`src/rtl/pc_irq_pkg.sv`:
```
// Shared constants and the return-stack entry type for the PC / interrupt unit.
package pc_irq_pkg;
   localparam int                ADDR_W   = 27;
   localparam logic [ADDR_W-1:0] PC_START = 27'hC02522;
   localparam int                VEC_BASE = 1;
   localparam int                IRQ_ID_W = 4;

   typedef struct packed {
      logic [ADDR_W-1:0]   addr;
      logic [IRQ_ID_W-1:0] id;
   } stack_entry_t;
endpackage

```
`src/rtl/irq_prio_enc.sv`:
```
// Fixed-priority encoder: lowest set request index wins.
module irq_prio_enc
   import pc_irq_pkg::*;
#(
   parameter int N_INT = 8
) (
   input  logic [N_INT-1:0]    req_i,
   output logic                valid_o,
   output logic [IRQ_ID_W-1:0] idx_o
);

   // Scan from the top down so the lowest set index is the last one written.
   always_comb begin
      valid_o = 1'b0;
      idx_o   = '0;
      for (int k = N_INT - 1; k >= 0; k--) begin
         if (req_i[k]) begin
            valid_o = 1'b1;
            idx_o   = IRQ_ID_W'(k);
         end
      end
   end

endmodule

```
`src/rtl/pc_irq_unit.sv`:
```
// Program counter with an N-channel vectored interrupt controller.
// Define PC_IRQ_NEST_EN for a nested LIFO return stack; default is one backup register.
module pc_irq_unit
   import pc_irq_pkg::*;
#(
   parameter int N_INT      = 8,
   parameter int NEST_DEPTH = 4
) (
   input  logic                clk,
   input  logic                reset,
   input  logic                step,
   input  logic                jump,
   input  logic                offset,
   input  logic [ADDR_W-1:0]   jump_addr,
   input  logic                reti,
   input  logic [N_INT-1:0]    irq,
   input  logic [N_INT-1:0]    irq_mask,
   output logic [ADDR_W-1:0]   pc_out,
   output logic [IRQ_ID_W-1:0] irq_id,
   output logic                irq_active,
   output logic [N_INT-1:0]    pending
);

   logic [ADDR_W-1:0]   pc_q, pc_d;
   logic [IRQ_ID_W-1:0] id_q, id_d;
   logic                active_q, active_d;
   logic [N_INT-1:0]    pend_q, pend_d;
   logic [N_INT-1:0]    prev_q;
   logic                step_q;

   logic                step_ev;
   logic [ADDR_W-1:0]   nxt;
   logic [ADDR_W-1:0]   vec;
   logic                cand_vld;
   logic [IRQ_ID_W-1:0] cand_idx;
   logic                in_app;
   logic                stk_has;
   logic                can_take;
   logic                do_pop;
   logic                do_take;
   logic [ADDR_W-1:0]   pop_addr;
   logic [N_INT-1:0]    clr;

   irq_prio_enc #(.N_INT(N_INT)) u_enc (
      .req_i   (pend_q & irq_mask),
      .valid_o (cand_vld),
      .idx_o   (cand_idx)
   );

   assign step_ev = step & ~step_q;
   assign nxt     = jump ? (offset ? pc_q + jump_addr : jump_addr) : pc_q + 1'b1;
   assign vec     = ADDR_W'(VEC_BASE) + ADDR_W'(cand_idx);
   assign in_app  = pc_q < PC_START;

`ifdef PC_IRQ_NEST_EN
   localparam int SP_W  = $clog2(NEST_DEPTH + 1);
   localparam int IDX_W = (NEST_DEPTH > 1) ? $clog2(NEST_DEPTH) : 1;

   stack_entry_t        stack_q [NEST_DEPTH];
   logic [SP_W-1:0]     sp_q;
   logic [IDX_W-1:0]    push_idx;
   logic [IDX_W-1:0]    pop_idx;
   logic [IRQ_ID_W-1:0] pop_id;

   assign push_idx = IDX_W'(sp_q);
   assign pop_idx  = IDX_W'(sp_q - 1'b1);
   assign pop_addr = stack_q[pop_idx].addr;
   assign pop_id   = stack_q[pop_idx].id;
   assign stk_has  = sp_q != '0;
   // Preempt only a lower-priority (higher index) handler, and only with room to save it.
   assign can_take = cand_vld & in_app & (sp_q != SP_W'(NEST_DEPTH))
                   & (~active_q | (cand_idx < id_q));

   always_ff @(posedge clk) begin
      if (reset) begin
         sp_q <= '0;
         for (int i = 0; i < NEST_DEPTH; i++) stack_q[i] <= '0;
      end else if (do_pop) begin
         sp_q <= sp_q - 1'b1;
      end else if (do_take) begin
         stack_q[push_idx] <= '{addr: nxt, id: id_q};
         sp_q              <= sp_q + 1'b1;
      end
   end
`else
   logic              int_en_q;
   logic [ADDR_W-1:0] bk_q;

   // int_en is low exactly while the backup register holds a return address.
   assign pop_addr = bk_q;
   assign stk_has  = ~int_en_q;
   assign can_take = cand_vld & in_app & int_en_q;

   always_ff @(posedge clk) begin
      if (reset) begin
         int_en_q <= 1'b1;
         bk_q     <= '0;
      end else if (do_pop) begin
         int_en_q <= 1'b1;
      end else if (do_take) begin
         int_en_q <= 1'b0;
         bk_q     <= nxt;
      end
   end
`endif

   assign do_pop  = step_ev & reti & stk_has;
   assign do_take = step_ev & ~reti & can_take;

   always_comb begin
      pc_d     = pc_q;
      id_d     = id_q;
      active_d = active_q;
      clr      = '0;
      if (do_pop) begin
         pc_d = pop_addr;
`ifdef PC_IRQ_NEST_EN
         id_d     = pop_id;
         active_d = sp_q > SP_W'(1);
`else
         active_d = 1'b0;
`endif
      end else if (do_take) begin
         pc_d     = vec;
         id_d     = cand_idx;
         active_d = 1'b1;
         clr      = N_INT'(1) << cand_idx;
      end else if (step_ev) begin
         pc_d = nxt;
      end
      // A fresh edge in the same cycle as the clear keeps the channel pending.
      pend_d = (pend_q & ~clr) | (irq & ~prev_q);
   end

   always_ff @(posedge clk) begin
      if (reset) begin
         pc_q     <= PC_START;
         id_q     <= '0;
         active_q <= 1'b0;
         pend_q   <= '0;
         prev_q   <= '0;
         step_q   <= 1'b0;
      end else begin
         pc_q     <= pc_d;
         id_q     <= id_d;
         active_q <= active_d;
         pend_q   <= pend_d;
         prev_q   <= irq;
         step_q   <= step;
      end
   end

   assign pc_out     = pc_q;
   assign irq_id     = id_q;
   assign irq_active = active_q;
   assign pending    = pend_q;

endmodule

```
`config.mk`:
```
export PLATFORM = ihp-sg13g2
export DESIGN_NAME = pc_irq_unit
export DESIGN_NICKNAME = d
export VERILOG_FILES = /design/src/rtl/pc_irq_pkg.sv /design/src/rtl/irq_prio_enc.sv /design/src/rtl/pc_irq_unit.sv
export SDC_FILE = /design/constraint.sdc
export NUM_CORES = 1
export LEC_CHECK = 0
export BUFFER_PORTS_ARGS = -buffer_cell sg13g2_buf_2
export CORE_UTILIZATION = 55
export CTS_CLUSTER_SIZE = 7
export DETAILED_ROUTE_END_ITERATION = 10
export PLACE_DENSITY = 0.89
export SYNTH_ARGS = -nofsm -noshare
export SYNTH_HDL_FRONTEND = slang
export SYNTH_SLANG_ARGS = --single-unit
```
`constraint.sdc`:
```
create_clock -name clk -period 2.4 [get_ports clk]
set_clock_uncertainty 0.1 [all_clocks]
set_input_delay 0.24 -clock clk [delete_from_list [all_inputs] [get_ports clk]]
set_output_delay 0.24 -clock clk [all_outputs]
set_load 0.05 [all_outputs]
```
Word level (Yosys, flattened, before mapping). Index checks and enable logic that the tools add are counted.

Flip-flop bits (word level): 77. Output and inout bits: 40. Logic and storage cells: 56.

Add/sub/neg operators: 3. Reductions and logical operators: 3. Bitwise gates (word level): 17. Magnitude comparators: 1. Mux-type cells: 23. Shift-type cells: 1.

Operator list (count): 2-to-1 mux 27 bit (5); adder 27 x 1 -> 27 bit, second input constant (1); adder 27 bit (1); < comparator 27 x 24 -> 1 bit, second input constant (1); bitwise AND 8 bit (3); 2-to-1 mux 3 bit (8); 2-to-1 mux 8 bit (2); NOT 8 bit (2); 2-to-1 mux 1 bit (8); OR 8 bit (1); left shift 1 x 4 -> 8 bit, first input constant (1); bitwise AND 1 bit (7); adder 1 x 4 -> 5 bit, first input constant (1); NOT 1 bit (4); nonzero test 3 bit (1); AND reduction 2 bit (1); OR reduction 2 bit (1).

Depth between registers and ports, before layout.
Word-level depth: 17. Mapped depth: 15.

Cells and area by module. Synthesis repeated with hierarchy kept, for this count alone.

Cell total of the unflattened synthesis: 940. Area total of the unflattened synthesis: 12193.9 µm².

Modules (own cells, without submodules): pc_irq_unit (cells each 922, area an instance 12025.2 µm², seq. area each 3772.1 µm², instances 1); irq_prio_enc (cells each 18, area an instance 168.7 µm², seq. area each 0.0 µm², instances 1).

Worst setup path after synthesis. OpenSTA, ideal clock, no wires.

Path kind: register -> register. Start: reg pc_q[3], in the netlist pc_out[3]. End: reg pc_q[26], in the netlist pc_out[26]. Required time: 2177 ps. Path slack: -462 ps. Path buffers: 2. Data arrival time: 2639 ps. Cell stages (with the launch flop): 15. Clock period less this slack: 2862 ps. Cells stage by stage: dfrbpq_1 buf_16 and4_1 buf_4 and4_2 nand4_1 nor4_2 nand4_1 nor4_2 nand4_1 or3_1 and3_1 nor4_2 a22oi_1 a21oi_1.

Cells in the longest elaborated chain, start to end: 6. Elaborated cells between the ends (all ways): 12. Classes of those cells: add/sub: 2; order compare: 1; mux: 5; bitwise: 3; reduce/logical: 1.

Ends and longest elaborated chain: start, declared (line pc_irq_unit.sv:24) `logic [ADDR_W-1:0] pc_q, pc_d;`; start signal, assigned (line pc_irq_unit.sv:144) `pc_q <= pc_d;`; adder 27 bit or < comparator 27 x 24 -> 1 bit (tied branches) (line pc_irq_unit.sv:51, pc_irq_unit.sv:53); 2-to-1 mux 27 bit or bitwise AND 1 bit (tied branches) (2 in series) (line pc_irq_unit.sv:51, pc_irq_unit.sv:92); 2-to-1 mux 27 bit or bitwise AND 1 bit (tied branches) (line pc_irq_unit.sv:128, pc_irq_unit.sv:108); 2-to-1 mux 27 bit (line pc_irq_unit.sv:123) `end else if (do_take) begin`; 2-to-1 mux 27 bit (line pc_irq_unit.sv:115) `if (do_pop) begin`.

Parallel ways exist; a longest one is shown, timed or not. The select of a mux whose other input is x is not followed. A chain may end at the register's enable or synchronous reset.

Final worst setup path.
Start: reg pc_q[1], in the netlist pc_out[1]. End: reg pc_q[26], in the netlist pc_out[26].

Same word-level chain as after synthesis.

==> flow_summary_export.csv <==
group,metric,value,unit
global_route,grt_start_max_net_pins,17,
cts,cts_max_level,4,
synth,synth.distinct_cells,39,
detailed_routing,num_vias,7162,
floorplan,rows,38,
synth,yosysSeqAreaShare,31.2,%
setup_path,max_stage_delay,0.21,ns
setup_path,path_cells,"and4_1 > and4_2 > nand4_1 > nor4_2 > nand4_1 > nor4_2 > nand4_1 > or3_1 > and3_1 > nor4_2 > a22oi_1 > a21oi_1",
global_route,grt_overflow_total,0,
setup_path,r2r_setup_slack,0.05,ns
cells_and_area,finalNetCount,1184,
setup_path,end_kind,"flip-flop",
hold_path,hold_path_depth,2,
cts,clock_latency,0.30,ns
hold_path,worstHoldStart,"step",
synth,synthCells,927,
cells_and_area,drive_above_1_share,11.9,%
cts,cts.sinks,76,
cells_and_area,n_fill_cell,1056,
setup_path,cp_data_required_time,2.47,ns
placement,place_area,12900,um^2
placement,routabilityCongestion,0.506,
status,violations,"max-fanout violations",
setup_path,path_class,"reg2reg",
detailed_routing,viasPerCell,6.24,
sta,finalSetupViolCount,0,
sta,fanout_violations,1,
setup_path,r2r-start,"pc_out[1]$_SDFFE_PP1P_",
placement,dp_slack,0.0244,ns
sta,finalCritPeriodShare,97.9,%
sta,drv_slew,0,
synth,yosys_most_used_dff,"dfrbpq_1",
sta,rsz0062_at_grt,"true",
sta,max_slew_margin,88.2,%
floorplan,coreArea,21100,um^2
cts,cts_root_buf,"buf_8",
detailed_routing,postRouteAntennaNets,0,
setup_path,critPathLaunchType,"flip-flop",
status,run_status,"finished, violations left",
global_route,grt_pass1_vias,6907,
floorplan,die_w,182,um
floorplan,dieHeight,182,um
cts,cts-buffers-inserted,17,
setup_path,worstPathMaxFanout,6,
setup_path,r2r-end,"pc_out[26]$_SDFFE_PP0P_",
detailed_routing,drc_errors,0,
sta,post-route-min-period,2.35,ns
synth,synth_top_area_share,31.2,%
detailed_routing,totalWireLength,27500,um
setup_path,crit_buf_inv,0,
cts,path_clk_slew,0.03,ns
detailed_routing,dr_wl_metal4,1950,um
setup_path,crit_start,"pc_out[1]$_SDFFE_PP1P_",
detailed_routing,drt-pass1-iter-count,5,
detailed_routing,drt-initial-drc-count,465,
synth,postSynthAreaPerCell,12.9,um^2
sta,fin_ws,0.0500,ns
floorplan,start_util,56.5,%
setup_path,reg2reg_depth,12,
power_and_ir_drop,p_per_area,293,nW/um^2
flow_run,cap_violations,0,
floorplan,io-pin-count,89,
global_route,grt_pass1_wl,42900,um
placement,io_buffers,87,
synth,synthTopCellsByCount,"nand2_1 (113), nor2_1 (107), a21oi_1 (99), o21ai_1 (88), dfrbpq_1 (76)",
detailed_routing,avgRoutedWirePerCell,23.9,um
hold_path,hold_end,"step_q$_SDFF_PP0_",
synth,synth_area_leader_cell,"dfrbpq_1",
power_and_ir_drop,p_leak,522,nW
global_route,grtUsageTotal,10.9,%
floorplan,taps,0,
setup_path,critPathTopFamily,"simple AND/OR/NAND/NOR gates",
sta,worstMarginPinSlew,0.296,ns
synth,yosysMostFrequentCell,"nand2_1",
floorplan,dieArea,33200,um^2
setup_path,crit_arrival,2.42,ns
synth,ys_ff_latch,76,
setup_path,crit_slowest_cell,"dfrbpq_2",
global_route,antenna_found_initial,0,
placement,dp.final_hpwl,20800,um
power_and_ir_drop,vdd_drop_max,9.06,mV
synth,synth_area_leaders,"dfrbpq_1 (31%), a21oi_1 (7.5%), nand2_1 (6.9%)",
synth,yosysWarningCount,1,
cells_and_area,synthToLayoutAreaGrowth,17.9,%
sta,fmax,0.426,GHz
cts,clockBufferDepth,2,
detailed_routing,metal2_length,13900,um
sta,hold_viol_final,0,
cells_and_area,diodes,0,
cells_and_area,postLayoutCellArea,14100,um^2
cts,cts_tree,"done",
synth,synth_area,11900,um^2
detailed_routing,wl_metal3,11500,um
hold_path,hp-class,"in2reg",
==> cell type report <==
class / instances / area [um^2] / area share, %
clock inverters: 4 / 21.8 / 0.155
clock buffers: 28 / 829 / 5.90
inverters: 38 / 221 / 1.57
flip-flops and latches: 76 / 3730 / 26.5
multi-input cells: 718 / 6930 / 49.3
repair buffers: 207 / 1770 / 12.6
tie cells: 77 / 559 / 3.97
==> layout by cell type, fill, tap and decap left out, drive strengths merged, types with 7 or more instances in the layout <==
cell / count
a21oi: 99
a221oi: 25
a22oi: 35
and2: 26
and3: 8
buf: 228
dfrbpq: 76
dlygate4sd3: 7
inv: 42
nand2: 113
nand2b: 15
nand3: 26
nand3b: 8
nand4: 10
nor2: 108
nor2b: 17
nor3: 31
nor4: 17
o21ai: 88
or2: 15
tiehi: 76
xnor2: 46
xor2: 11
==> per-stage QoR <==
| stage | utilization, % | setup TNS [ns] | instances | hold WS, ns | total power (W) |
|---|---|---|---|---|---|
| floorplan | - | -0.303 | 1002 | 0.165 | 0.00244 |
| global placement | 61.3 | 0 | 1093 | 0.177 | 0.00257 |
| detailed placement | 61.3 | 0 | 1093 | 0.182 | 0.00259 |
| CTS | 65.8 | 0 | 1131 | 0.00590 | 0.00410 |
| global route | 66.6 | -1.05 | 1148 | 0.00452 | 0.00427 |
| finish | 66.6 | 0 | 1148 | 0.0240 | 0.00412 |
==> how the worst max path moves through the flow <==
stage                                    endpoint  cells after the start
after global routing      pc_out[26]$_SDFFE_PP0P_                     12
after CTS                 pc_out[26]$_SDFFE_PP0P_                     13
after detailed placement  pc_out[24]$_SDFFE_PP0P_                     15
after floorplan           pc_out[26]$_SDFFE_PP0P_                     14
final                     pc_out[26]$_SDFFE_PP0P_                     12
after global placement      bk_q[25]$_SDFFE_PP0P_                     14
==> flip-flops by register name, summed over array words and instances, names as in the netlist <==
signal      flops
irq_id          3
pc_out         27
int_en_q        1
bk_q           27
irq_active      1
step_q          1
prev_q          8
pending         8
==> repair_timing <==
action | 4_1_cts | 5_1_grt
gates resized for setup | 0 | 9
endpoints found under the hold margin | 6 | 1
hold buffers | 6 | 1
setup buffers | 0 | 17
setup endpoints to repair | 0 | 20
==> power by group <==
| part | internal [W] | switching (W) | total [W] |
|---|---|---|---|
| clock network | 0.00105 | 0.000444 | 0.00150 |
| registers | 0.00178 | 0.0000419 | 0.00182 |
| logic | 0.000295 | 0.000508 | 0.000803 |
==> per-layer routing <==
metal   global-route usage [%]  up-vias  share of wire, %
Metal2                    27.9     3251                51
Metal5                       0        -              0.13
Metal1                       -     3586                 -
Metal3                    16.2      321                42
Metal4                    1.01        4               7.1
==> logic make-up (layout without fill, tap and decap cells) <==
| kind of cell | Yosys count | after routing | synth area share (%) |
|---|---|---|---|
| flops | 76 | 76 | 31.2 |
| mux | 6 | 6 | 0.913 |
| buf+inv | 131 | 277 | 10.9 |
| compound gates | 252 | 252 | 21.0 |
| xor+xnor | 57 | 57 | 6.94 |
| simple gates | 403 | 403 | 29.0 |
| other cells | 2 | 77 | 0.122 |
Power figures use the tool's default switching activity.
